--- config.mk ---
export PLATFORM = asap7
export DESIGN_NAME = if_fetch_stage
export DESIGN_NICKNAME = d
export VERILOG_FILES = /design/src/rtl/if_fetch_stage.sv
export SDC_FILE = /design/constraint.sdc
export NUM_CORES = 1
export LEC_CHECK = 0
export BUFFER_PORTS_ARGS = -buffer_cell BUFx2_ASAP7_75t_R
export CORE_ASPECT_RATIO = 1.2
export CORE_MARGIN = 1.5
export CORE_UTILIZATION = 40
export CORNER = WC
export DETAILED_ROUTE_END_ITERATION = 8
export PLACE_DENSITY = 0.67
export SLEW_MARGIN = 10
export SYNTH_ARGS = -nofsm -noshare
export SYNTH_HDL_FRONTEND = slang
export SYNTH_SLANG_ARGS = --single-unit
--- constraint.sdc ---
# times in ps, capacitances in fF
create_clock -name clk -period 510 [get_ports clk]
set_clock_uncertainty 20 [all_clocks]
set_input_delay 25.5 -clock clk [delete_from_list [all_inputs] [get_ports clk]]
set_output_delay 25.5 -clock clk [all_outputs]
set_load 0.5 [all_outputs]
--- src/rtl/if_fetch_stage.sv ---
// ---------------------------------------------------------------------------
// if_fetch_stage
//
// Instruction-fetch stage of the single-issue MIPS pipeline. Owns the PC,
// fetches from instruction memory over a variable-latency req/ack handshake,
// and holds the fetched word in the IF/ID register feeding the decoder.
// Downstream stalls are absorbed by a one-entry skid buffer; jump and
// taken-branch redirects flush the IF/ID register and restart fetch.
//
// Parameters:
//   ADDR_W    PC/address width (verified at 32)
//   RESET_PC  first address fetched after reset
//
// Ports:
//   clk, rst                  clock, synchronous active-high reset
//   imem_req/imem_addr        fetch request, address held until imem_ack
//   imem_ack/imem_rdata       response strobe and instruction word
//   stall                     downstream cannot take if_instr this cycle
//   jump/jump_target          jump redirect
//   branch_taken/branch_target  resolved taken-branch redirect
//   if_valid/if_instr/if_pc4  IF/ID register contents
//   opcode                    if_instr[31:26] when valid, else 0
//   misalign_err              (IF_MISALIGN_CHECK_EN only) sticky flag, set by
//                             any redirect to a non-word-aligned target
//
// Build option: define IF_MISALIGN_CHECK_EN to add misalign_err.
//
// state | meaning
// ------+----------------------------------------------------------------
// IDLE  | first cycle after reset, no request outstanding
// WAIT  | request outstanding at req_addr, data used on ack
// HOLD  | IF/ID full and stalled, next word parked in skid, no request
// DROP  | redirect arrived mid-request; finish handshake, discard data
// ---------------------------------------------------------------------------
module if_fetch_stage #(
  parameter int                ADDR_W   = 32,
  parameter logic [ADDR_W-1:0] RESET_PC = '0
) (
  input  logic              clk,
  input  logic              rst,
  output logic              imem_req,
  output logic [ADDR_W-1:0] imem_addr,
  input  logic              imem_ack,
  input  logic [31:0]       imem_rdata,
  input  logic              stall,
  input  logic              jump,
  input  logic [ADDR_W-1:0] jump_target,
  input  logic              branch_taken,
  input  logic [ADDR_W-1:0] branch_target,
`ifdef IF_MISALIGN_CHECK_EN
  output logic              misalign_err,
`endif
  output logic              if_valid,
  output logic [31:0]       if_instr,
  output logic [ADDR_W-1:0] if_pc4,
  output logic [5:0]        opcode
);

  typedef enum logic [1:0] {IDLE, WAIT, HOLD, DROP} state_t;

  localparam logic [ADDR_W-1:0] ALIGN_MASK = ~ADDR_W'(3);
  localparam logic [ADDR_W-1:0] PC_STEP    = ADDR_W'(4);

  state_t            state, state_n;
  logic [ADDR_W-1:0] pc, pc_n;
  logic [ADDR_W-1:0] req_addr, req_addr_n;
  logic [31:0]       skid, skid_n;
  logic [ADDR_W-1:0] skid_pc4, skid_pc4_n;
  logic              if_valid_n;
  logic [31:0]       if_instr_n;
  logic [ADDR_W-1:0] if_pc4_n;

  logic              redirect;
  logic [ADDR_W-1:0] target_raw;
  logic [ADDR_W-1:0] target;
  logic [ADDR_W-1:0] pc_plus4;
  logic              consume;

  assign redirect   = jump | branch_taken;
  assign target_raw = jump ? jump_target : branch_target;
  assign target     = target_raw & ALIGN_MASK;
  assign pc_plus4   = pc + PC_STEP;
  assign consume    = if_valid & ~stall;

  // state register
  always_ff @(posedge clk) begin
    if (rst) begin
      state    <= IDLE;
      pc       <= RESET_PC;
      req_addr <= RESET_PC;
      skid     <= '0;
      skid_pc4 <= '0;
      if_valid <= 1'b0;
      if_instr <= '0;
      if_pc4   <= '0;
    end else begin
      state    <= state_n;
      pc       <= pc_n;
      req_addr <= req_addr_n;
      skid     <= skid_n;
      skid_pc4 <= skid_pc4_n;
      if_valid <= if_valid_n;
      if_instr <= if_instr_n;
      if_pc4   <= if_pc4_n;
    end
  end

  // next-state and datapath update
  always_comb begin
    state_n    = state;
    pc_n       = pc;
    req_addr_n = req_addr;
    skid_n     = skid;
    skid_pc4_n = skid_pc4;
    if_valid_n = if_valid;
    if_instr_n = if_instr;
    if_pc4_n   = if_pc4;

    if (redirect) begin
      pc_n       = target;
      if_valid_n = 1'b0;
      unique case (state)
        IDLE: begin
          state_n    = WAIT;
          req_addr_n = target;
        end
        WAIT: begin
          if (imem_ack) begin
            req_addr_n = target;
          end else begin
            // request must stay stable until acked, so park in DROP
            state_n = DROP;
          end
        end
        HOLD: begin
          state_n    = WAIT;
          req_addr_n = target;
        end
        DROP: begin
          state_n = DROP;
        end
        default: state_n = IDLE;
      endcase
    end else begin
      unique case (state)
        IDLE: begin
          state_n    = WAIT;
          req_addr_n = pc;
        end
        WAIT: begin
          if (imem_ack) begin
            if (!if_valid || !stall) begin
              if_instr_n = imem_rdata;
              if_pc4_n   = pc_plus4;
              if_valid_n = 1'b1;
              pc_n       = pc_plus4;
              req_addr_n = pc_plus4;
            end else begin
              skid_n     = imem_rdata;
              skid_pc4_n = pc_plus4;
              pc_n       = pc_plus4;
              state_n    = HOLD;
            end
          end else if (consume) begin
            if_valid_n = 1'b0;
          end
        end
        HOLD: begin
          if (!stall) begin
            if_instr_n = skid;
            if_pc4_n   = skid_pc4;
            if_valid_n = 1'b1;
            req_addr_n = pc;
            state_n    = WAIT;
          end
        end
        DROP: begin
          if (imem_ack) begin
            req_addr_n = pc;
            state_n    = WAIT;
          end
        end
        default: state_n = IDLE;
      endcase
    end
  end

  // outputs
  always_comb begin
    imem_req  = (state == WAIT) || (state == DROP);
    imem_addr = req_addr;
    opcode    = if_valid ? if_instr[31:26] : 6'b000000;
  end

`ifdef IF_MISALIGN_CHECK_EN
  always_ff @(posedge clk) begin
    if (rst) begin
      misalign_err <= 1'b0;
    end else if (redirect && (target_raw[1:0] != 2'b00)) begin
      misalign_err <= 1'b1;
    end
  end
`endif

endmodule

# [Word-level counts from Yosys, hierarchy flattened]
# Cells that the tools add are included.
[op_classes] mux=32 n_div=0 shifts=0 n_addsub=1 mul=0 magnitude_cmp=0 bitwise_logic=5 reduce_logical=17 n_eq_ne=15
[op_table] op="two-way mux 32 bit" count=14
[op_table] op="case mux 32 bit (2 select lines)" count=3
[op_table] op="case mux 32 bit (4 select lines)" count=1
[op_table] op="adder 32 x 3 -> 32 bit (second input constant)" count=1
[op_table] op="!= test 3 bit (second input constant)" count=8
[op_table] op="AND reduction 5 bit" count=3
[op_table] op="two-way mux 2 bit" count=6
[op_table] op="case mux 2 bit (4 select lines)" count=1
[op_table] op="AND reduction 4 bit" count=2
[op_table] op="two-way mux 6 bit" count=1
[op_table] op="!= test 2 bit (second input constant)" count=3
[op_table] op="case mux 2 bit (3 select lines)" count=1
[op_table] op="nonzero test 2 bit" count=3
[op_table] op="== test 2 bit (second input constant)" count=2
[op_table] op="two-way mux 1 bit" count=4
[op_table] op="AND reduction 2 bit" count=2
[op_table] op="OR reduction 2 bit" count=2
[op_table] op="!= test 3 x 2 -> 1 bit (second input constant)" count=1
[op_table] op="NOT 1 bit" count=3
[op_table] op="== test 2 x 1 -> 1 bit (second input constant)" count=1
[op_table] op="logical NOT 1 bit" count=2
[op_table] op="logical NOT 2 bit" count=1
[op_table] op="logical OR 1 bit" count=2
[op_table] op="case mux 1 bit (2 select lines)" count=1
[op_table] op="2 further kinds" count=2
[word_totals] ram_bits=0 memories=0 mem_bits_ro=0 wordCells=79 reg_bits=195 latchBits=0 input_bits=102

# [Logic depth before layout (Yosys ltp)]
# Gate-level depths: netlist (run 1).
[depth] ltp_word=6 mapped_depth=11 depth_no_buf=6

# [Worst setup path after synthesis (run 1)]
# OpenSTA, ideal clock, no wires.
[synth_timing] path_type="reg-to-reg" from="reg pc[5]" to="reg if_pc4[28]" period_less_slack_ps=537.3 path_buffers=2 stages_incl_launch_ff=9 setup_slack_ps=-27.3 t_arrival_ps=489.7 setup_time_ps=27.6 path_cell_list="DFFHQNx1 > OR5x2 > OR4x1 > BUFx6f > OR4x2 > AO21x2 > OAI21x1 > OA211x2 > BUFx2"
[synth_between] elab_chain_len=4
[synth_lines] element="start, declared" line="65" rtl="logic [ADDR_W-1:0] pc, pc_n;"
[synth_lines] element="start signal, assigned" line="98" rtl="pc <= pc_n;"
[synth_lines] element="adder 32 x 3 -> 32 bit" line="82" rtl="assign pc_plus4 = pc + PC_STEP;"
[synth_lines] element="two-way mux 32 bit" line="152" rtl="if (!if_valid || !stall) begin"
[synth_lines] element="two-way mux 32 bit" line="151" rtl="if (imem_ack) begin"
[synth_lines] element="case mux 32 bit (2 select lines)" line="145" rtl="unique case (state)"
[synth_lines] element="end signal, assigned" line="104" rtl="if_pc4 <= if_pc4_n;"
[synth_lines] element="end, declared" line="55" rtl="output logic [ADDR_W-1:0] if_pc4,"
# No other way between the ends. The select of a mux whose other input is x is not followed.
# A chain may end at the register's enable or synchronous reset.

# [Worst setup path in the final report (run 1)]
[layout_timing] from="reg pc[5]" to="reg req_addr[28], in the netlist imem_addr[28]"
[layout_between] elab_chain_len=5
[layout_lines] element="adder 32 x 3 -> 32 bit" line="82"
[layout_lines] element="two-way mux 32 bit" line="152"
[layout_lines] element="two-way mux 32 bit" line="151"
[layout_lines] element="case mux 32 bit (4 select lines)" line="145"
[layout_lines] element="two-way mux 32 bit" line="119" rtl="if (redirect) begin"
[layout_lines] element="end signal, assigned" line="99" rtl="req_addr <= req_addr_n;"
[layout_lines] element="end, declared" line="66" rtl="logic [ADDR_W-1:0] req_addr, req_addr_n;"
# No other way between the ends. The select of a mux whose other input is x is not followed.

==> impl_metrics.yaml, run 1 <==
synth:
  synthArstFlopShare_pct: 0
  ys_seq_area_share_pct: 36.12
  syn_area_per_cell_sq_um: 0.1308
  ys.flop_type: "DFFHQNx1"
  synthesis.instances: 1154
  yosys_warnings: 1
  syn_area_sq_um: 150.9
  synthDistinctLibCells: 37
  synth_seq_cells: 187
worst_setup_path:
  endpoint_kind: "flop"
  path_class: "flop to flop"
  critPathMaxStageDelay_ps: 99
  r2r-end: "imem_addr[28]"
  crit_slowest_cell: "OR5x2"
  rrSetupSlack_ps: -14
  ff2ff_path_depth: 7
  rr_startpoint: "pc[5]"
  crit_required_ps: 595
  startpoint: "pc[5]"
  path_cells: "OR5x2, OR4x1, BUFx6f, OR4x2, AO21x2, OA211x2, AOI211x1"
  arrival_ps: 609
  cp_max_fo: 9
  critPathLaunchType: "flop"
clock_network:
  clk_latency_ps: 133
  htree_levels: 4
  cts_inserted_buffers: 17
  cts_sinks: 187
  clk_pin_slew_worst_paths_ps: 29
  clock_path_buffers: 2
  cts-root-buf: "BUFx4"
  cts_tree: "built"
route:
  num_vias: 12430
  drtIter0Drc: 225
  ant_nets: 0
  routedWlPerCell_um: 2.237
  drc: 0
  wirelength_mm: 3.904
  via_per_inst: 7.123
  drt-pass1-iter-count: 4
die:
  ios: 206
  die_w_um: 20.73
  start_util_pct: 40.47
  die_y_um: 24.28
  row_count: 78
  die_area_sq_um: 503.4
  core_sq_um: 373.0
global_route:
  grt_pass1_vias: 11564
  grt_pass1_wl_mm: 6.056
  grt_max_degree: 58
  busiest_layer: "M2"
  use_m4_pct: 2.905
  grtUsagem3_pct: 19.01
  grt_remaining_overflow: 0
  globalRouteTotalUtil_pct: 9.221
  grtUsagem2_pct: 20.80
sta:
  worst_pin_slew_ps: 231.8
  setup_viol: 10
  finalSetupTns_ps: -76.01
  whs_ps: 8.984
  max-slew-margin-rel_pct: 27.58
  max_freq_mhz: 1907
  period_share_pct: 102.8
  rsz0062_at_grt: "true"
  layout_setup_ws_ps: -14.49
  finalMaxSlewViolations: 0
  timing_hold_violations_final: 0
  fin_crit_ps: 524.5
final_layout:
  final_common_cell: "BUFx2"
  final_cell_area_sq_um: 192.8
  diodes: 0
  final_nets: 1678
  final_cell_count_no_fill: 1745
  final_cell_mix: "544 x BUFx2, 187 x DFFHQNx1, 151 x OA211x2, 119 x INVx1, 104 x NAND2x1"
  fin_util_pct: 51.69
  drive_gt1_share_pct: 56.45
  area_growth_pct: 27.74
power_and_ir_drop:
  clkPwrFrac_pct: 36.0
  swShare_pct: 27.76
  comb_power_share_pct: 19.7
  netSwitchingPower_mw: 0.2330
  p_int_mw: 0.6041
  p_leak_nw: 2447
  vdd_drop_max_v: 0.002251
  seqPwrFrac_pct: 44.3
  power.total_mw: 0.8396
  cellPowerDensity_mw_per_mm2: 4354
status:
  status: "finished with violations"
  violations: "negative setup slack"
min_path:
  hold_class: "input port to flop"
  min_from: "rst"
  worstHoldEndpoint: "imem_addr[30]"
  holdPathStages: 6
place:
  pre_cts_slack_ps: -30.98
  hpwl_mm: 2.642
  place_congestion: 0.5444
  place_area_sq_um: 163.8
  placed_cells: 1418
  io_buffer_count: 197
run:
  cap_violations: 0
==> cells by family (layout without fill, tap and decap cells) <==
logic type	after synthesis	after routing	synth area share, %
xor+xnor	28	28	3.033
simple gates	231	231	13.92
buf+inv	303	735	12.72
other cells	1	4	0.02898
flops	187	187	36.12
compound gates	404	404	34.17
==> area by class of cell <==
| type | instances | area, sq um |
|---|---|---|
| well taps | 156 | 4.549 |
| multi-input cells | 663 | 77.51 |
| inverters | 121 | 5.336 |
| fillers | 1802 | 180.2 |
| flip-flops and latches | 187 | 54.53 |
| tie cells | 4 | 0.1750 |
| repair buffers | 582 | 43.80 |
| clock inverters | 12 | 2.566 |
| clock buffers | 20 | 4.359 |
==> repair_timing <==
item,CTS,global route
setup buffers,3,2
gates resized for setup,5,16
hold buffers,290,0
endpoints found under the hold margin,131,0
pin swaps,7,10
setup endpoints to repair,43,75
==> state kept, by name, indices dropped and copies added (netlist names) <==
signal / cells
if_instr: 32
pc: 30
state: 2
skid: 32
if_pc4: 30
skid_pc4: 30
imem_addr: 30
if_valid: 1
==> critical path: cells and delay by family (launching register included) <==
| family | cells | cell delay [ps] |
|---|---|---|
| simple gates | 3 | 234 |
| compound gates | 3 | 123 |
| flops | 1 | 83 |
| buf+inv | 1 | 36 |
==> synthesized netlist by cell type (2+ instances only) <==
library cell	number	area share (%)
AO21x2	3	0.20
NOR2x1	28	1.6
OR4x2	3	0.23
XOR2x2	5	0.53
AOI211x1	78	9.0
INVx1	121	3.5
AND2x2	13	0.75
OR3x1	32	1.9
NOR3x1	4	0.42
DFFHQNx1	187	36
OR5x1	4	0.31
OR4x1	17	1.1
AO22x1	10	0.87
AOI21x1	6	0.46
OAI21x1	33	2.5
AO21x1	21	1.2
NAND2x1	105	6.1
BUFx3	11	0.64
OA211x2	151	12
AOI22x1	25	2.4
BUFx6f	6	0.58
AO222x2	5	0.58
OR2x2	13	0.75
BUFx2	164	7.9
XNOR2x1	6	0.70
OA21x2	61	4.1
AO32x1	6	0.46
AND3x1	10	0.58
AO221x1	2	0.19
XNOR2x2	17	1.8
==> routing by layer <==
metal,wire length (um),up-vias
M1,-,4806
M2,1531,6802
M3,1906,727
M4,372,95
M5,94,0
M6,0,0
M7,0,-
==> how the worst max path moves through the flow <==
stage | end | slack, ps | cells past startpoint
2_1_floorplan | if_pc4[28] | -27 | 8
3_3_place_gp | imem_addr[15] | -27 | 8
3_5_place_dp | imem_addr[15] | -31 | 8
4_1_cts | imem_addr[28] | -13 | 7
5_1_grt | imem_addr[31] | -26 | 7
6_report | imem_addr[28] | -14 | 7
==> power by group through the flow <==
stage               Combinational (mW)  Sequential (mW)  Clock, mW
finish                           0.165            0.372      0.302
global route                     0.174            0.372      0.316
CTS                              0.164            0.372      0.306
detailed placement               0.135            0.384          0
global placement                 0.135            0.384          0
floorplan                       0.0956            0.385          0
(Power assumes the default switching activity.)
==> inputs of run 2 (changes only) <==
- SETUP_SLACK_MARGIN: default -> 30.0
==> run 2 against run 1 <==
The run still ends with negative setup slack unresolved. First-iteration DRC count increased by 9.8%. Non-clock buffer count stayed put. Design area rose by 1.3%. Routed wire length rose by 1.2%. Largest cell class unchanged.
==> impl_metrics.yaml, run 2 (same netlist as run 1, synthesis figures left out) <==
clock_network:
  cts_inserted_buffers: 17
  cts_sinks: 187
  htree_levels: 4
  clock_path_buffers: 2
  clk_latency_ps: 132
  cts_tree: "built"
  clk_pin_slew_worst_paths_ps: 30
  cts-root-buf: "BUFx4"
worst_setup_path:
  crit_buf_inv: 2
  cp_max_fo: 5
  path_cells: "OR5x2, BUFx6f, OR3x1, BUFx3, NOR2x2, XNOR2x2, OA211x2, AOI211x1"
  rr_startpoint: "pc[3]"
  path_class: "flop to flop"
  cp_top_family: "simple AND/OR/NAND/NOR gates"
  crit_required_ps: 592
  critPathMaxStageDelay_ps: 104
  cp-endpoint: "imem_addr[15]"
  startpoint: "pc[3]"
  endpoint_kind: "flop"
  critPathLaunchType: "flop"
  rrSetupSlack_ps: -19
  crit_slowest_cell: "OR5x2"
  r2r-end: "imem_addr[15]"
  ff2ff_path_depth: 8
  path_depth: 8
  arrival_ps: 611
sta:
  setup_viol: 30
  worst_pin_slew_ps: 195.1
  layout_setup_ws_ps: -18.82
  max_freq_mhz: 1891
  period_share_pct: 103.7
  finalMaxSlewViolations: 0
  rsz0062_at_grt: "true"
  fin_crit_ps: 528.8
  max-slew-margin-rel_pct: 39.04
  finalSetupTns_ps: -237.1
  timing_hold_violations_final: 0
run:
  cap_violations: 0
power_and_ir_drop:
  vdd_drop_max_v: 0.002150
  p_int_mw: 0.6211
  swShare_pct: 27.16
  p_leak_nw: 2489
  comb_power_share_pct: 19.7
  cellPowerDensity_mw_per_mm2: 4385
  netSwitchingPower_mw: 0.2326
  seqPwrFrac_pct: 43.4
  clkPwrFrac_pct: 36.8
  power.total_mw: 0.8562
final_layout:
  nFillCells: 1799
  final_cell_count_no_fill: 1745
  diodes: 0
  drive_gt1_share_pct: 57.21
  final_cell_area_sq_um: 195.3
  area_growth_pct: 29.35
  final_common_cell: "BUFx2"
  reg_top3: "if_instr (32), skid (32)"
  final_cell_mix: "534 x BUFx2, 187 x DFFHQNx1, 151 x OA211x2, 117 x INVx1, 99 x NAND2x1"
  final_nets: 1678
status:
  violations: "negative setup slack"
  status: "finished with violations"
die:
  ios: 206
  row_count: 78
  die_y_um: 24.28
  die_w_um: 20.73
  die_area_sq_um: 503.4
  core_sq_um: 373.0
  start_util_pct: 40.47
route:
  routedWlPerCell_um: 2.263
  wirelength_mm: 3.949
  drtIter0Drc: 247
  ant_nets: 0
  num_vias: 12457
  drt-pass1-iter-count: 4
  via_per_inst: 7.139
  drc: 0
global_route:
  grt_remaining_overflow: 0
  grt_pass1_vias: 11446
  grt_pass1_wl_mm: 6.049
  globalRouteTotalUtil_pct: 9.277
  grt_max_degree: 71
min_path:
  hold_class: "input port to flop"
place:
  place_congestion: 0.5465
  io_buffer_count: 197
  place_area_sq_um: 163.6
  pre_cts_slack_ps: -17.95
  hpwl_mm: 2.626
  placed_cells: 1411
run 2: worst min-delay path by stage:
stage	startpoint	endpoint	cells past startpoint
finish	rst	skid_pc4[29]	5
detailed placement	rst	if_instr[29]	2
floorplan	jump_target[3]	imem_addr[3]	2
global route	imem_rdata[6]	skid[6]	5
CTS	imem_rdata[1]	skid[1]	5
global placement	rst	if_instr[29]	2
run 2: what timing repair did:
item                                   CTS  global route
setup buffers                           14             6
setup endpoints to repair              110           129
pin swaps                               47            37
endpoints found under the hold margin  135            17
resized for setup                       32            19
hold buffers                           264            17
run 2: layout make-up:
type	count	area, sq um	area share, %
Clock buffer	21	4.797	2.457
Inverter	121	5.380	2.755
Tie cell	4	0.1750	0.08961
Timing Repair Buffer	582	45.26	23.18
Tap cell	156	4.549	2.330
Multi-Input combinational cell	663	78.11	40.00
Sequential cell	187	54.53	27.93
Clock inverter	11	2.464	1.262
run 2: power by group through the flow:
stage	registers [mW]	clock network, mW	logic (mW)
after floorplan	0.385	0	0.0960
after global placement	0.384	0	0.135
after detailed placement	0.384	0	0.136
after CTS	0.372	0.319	0.165
after global routing	0.372	0.330	0.177
final	0.372	0.315	0.169
run 2: worst register-to-register path, stage by stage, from the launching register on:
cell and delay [ps]:
DFFHQNx1 82, OR5x2 104, BUFx6f 39, OR3x1 64
BUFx3 49, NOR2x2 17, XNOR2x2 52, OA211x2 49
AOI211x1 27
run 2: through the flow:
step / utilization, % / hold slack, ps
final: 52.35 / 8.313
after global routing: 52.35 / -0.1881
after CTS: 51.61 / 0.08635
after detailed placement: 43.87 / 54.12
after global placement: 43.87 / 54.33
after floorplan: - / 25.28
run 2: layer usage:
metal  routed length, um  track usage, %
M5                   109           2.244
M6                     0               0
M7                     0               0
M4                   338           2.744
M3                  1957           19.58
M2                  1544           20.40
==> inputs of run 3 (changes only) <==
- CELL_PAD_IN_SITES_DETAIL_PLACEMENT: default -> 1
- CELL_PAD_IN_SITES_GLOBAL_PLACEMENT: default -> 1
- CORE_UTILIZATION: 40 -> 41
- PLACE_DENSITY: 0.67 -> 0.82
==> run 3 against run 2 <==
The flow still finishes with violations (negative setup slack). Count of clock-buffer cells in the layout is 4 higher. First-iteration DRC count is 25% higher. Setup slack worse by 3.0 ps. Non-clock buffer count is 8 higher. Via count is 2.9% higher. Sequential power hardly changed. Cell count is 0.29% higher. Combinational power is 4% higher. Design area is 0.12% lower. Sequential cell count stayed put. Critical path depth is 1 lower. Critical endpoint is now pc[28].
==> impl_metrics.yaml, run 3 (same netlist as run 1, synthesis figures left out) <==
worst_setup_path:
  cp_max_fo: 8
  ff2ff_path_depth: 7
  crit_slowest_cell: "OR5x2"
  critPathLaunchType: "flop"
  crit_required_ps: 590
  arrival_ps: 611
  endpoint_kind: "flop"
  path_cells: "OR5x2, OR4x1, BUFx6f, OR4x2, AO21x2, OA211x2, AOI211x1"
  path_class: "flop to flop"
  critPathMaxStageDelay_ps: 99
status:
  violations: "negative setup slack"
  status: "finished with violations"
clock_network:
  cts-root-buf: "BUFx4"
  clock_path_buffers: 2
  clk_pin_slew_worst_paths_ps: 28
  clk_latency_ps: 132
  cts_sinks: 187
  htree_levels: 4
  cts_tree: "built"
  cts_inserted_buffers: 17
die:
  ios: 206
  row_count: 77
  start_util_pct: 41.50
  die_w_um: 20.52
  die_area_sq_um: 492.7
  die_y_um: 24.02
  core_sq_um: 363.7
min_path:
  holdPathStages: 5
  hold_class: "input port to flop"
final_layout:
  final_common_cell: "BUFx2"
  final_nets: 1686
  fin_util_pct: 53.62
  drive_gt1_share_pct: 57.39
  diodes: 0
  area_growth_pct: 29.20
  final_cell_area_sq_um: 195.0
  reg_top3: "if_instr (32), skid (32)"
  final_cell_mix: "544 x BUFx2, 187 x DFFHQNx1, 151 x OA211x2, 118 x INVx1, 100 x NAND2x1"
place:
  place_congestion: 0.5536
  io_buffer_count: 197
  pre_cts_slack_ps: -11.29
  place_area_sq_um: 164.0
  hpwl_mm: 2.798
sta:
  max_freq_mhz: 1880
  layout_setup_ws_ps: -21.83
  setup_viol: 24
  period_share_pct: 104.3
  max-slew-margin-rel_pct: 22.98
  finalMaxSlewViolations: 0
  timing_hold_violations_final: 0
  worst_pin_slew_ps: 246.5
  rsz0062_at_grt: "true"
  fin_crit_ps: 531.8
power_and_ir_drop:
  cellPowerDensity_mw_per_mm2: 4493
  vdd_drop_max_v: 0.002611
  p_leak_nw: 2487
route:
  drtIter0Drc: 308
  wirelength_mm: 4.638
  routedWlPerCell_um: 2.650
  drt-pass1-iter-count: 4
  num_vias: 12823
  drc: 0
  via_per_inst: 7.327
  ant_nets: 0
global_route:
  grt_pass1_vias: 12359
  grt_pass1_wl_mm: 6.867
  grt_max_degree: 67
  grt_remaining_overflow: 0
  globalRouteTotalUtil_pct: 10.98
run:
  cap_violations: 0
-- run 3: metal layers --
layer	track usage (%)	vias to the layer above	wire length [um]
M1	-	4818	-
M2	21.93	7051	1587
M3	23.75	809	2410
M4	4.473	143	478
M5	2.926	2	155
M6	0.1648	0	7
M7	0	-	0
-- run 3: cell type report --
type / count / area (sq um)
inverter: 121 / 5.351
multi-input combinational: 663 / 78.06
tie: 4 / 0.1750
timing repair buffer: 590 / 45.46
clock inverter: 6 / 1.239
clock buffer: 25 / 5.715
fill: 2545 / 168.7
tap: 154 / 4.491
sequential: 187 / 54.53
-- run 3: metrics by stage --
step / instances / power [mW] / setup TNS [ps] / hold slack (ps)
2_1_floorplan: 1157 / 0.4810 / -363.9 / 25.28
3_3_place_gp: 1413 / 0.5191 / -18.59 / 45.32
3_5_place_dp: 1413 / 0.5206 / -47.13 / 45.21
4_1_cts: 1720 / 0.8701 / -68.73 / 0.01144
5_1_grt: 1750 / 0.8973 / -463.7 / 0.01670
6_report: 1750 / 0.8762 / -200.8 / 8.728
-- run 3: worst paths after layout --
path | from | to | slack (ps)
worst max-delay path | pc[6] | pc[28] | -22
worst max register to register | pc[6] | pc[28] | -22
worst min-delay path | imem_rdata[21] | skid[21] | 9
worst min register to register | if_instr[14] | if_instr[14] | 65
-- run 3: what timing repair did --
action / 4_1_cts / 5_1_grt
gates cloned: 1 / 0
setup endpoints to repair: 110 / 148
pin swaps: 29 / 21
hold buffers: 263 / 16
endpoints found under the hold margin: 134 / 16
gates resized for setup: 20 / 27
setup buffers: 12 / 14
-- run 3: where the power goes --
group / switching [mW] / internal [mW] / leakage, nW / total [mW]
registers: 0.0104 / 0.362 / 494 / 0.373
clock network: 0.136 / 0.193 / 131 / 0.329
logic: 0.0825 / 0.0907 / 1860 / 0.175
total: 0.229 / 0.645 / 2490 / 0.876
-- run 3: critical path: cells and delay by family (launching register included) --
family	cells	cell delay, ps
DFF	1	83
AOI/OAI and AO/OA	3	124
and+or+nand+nor	3	234
buffers and inverters	1	36
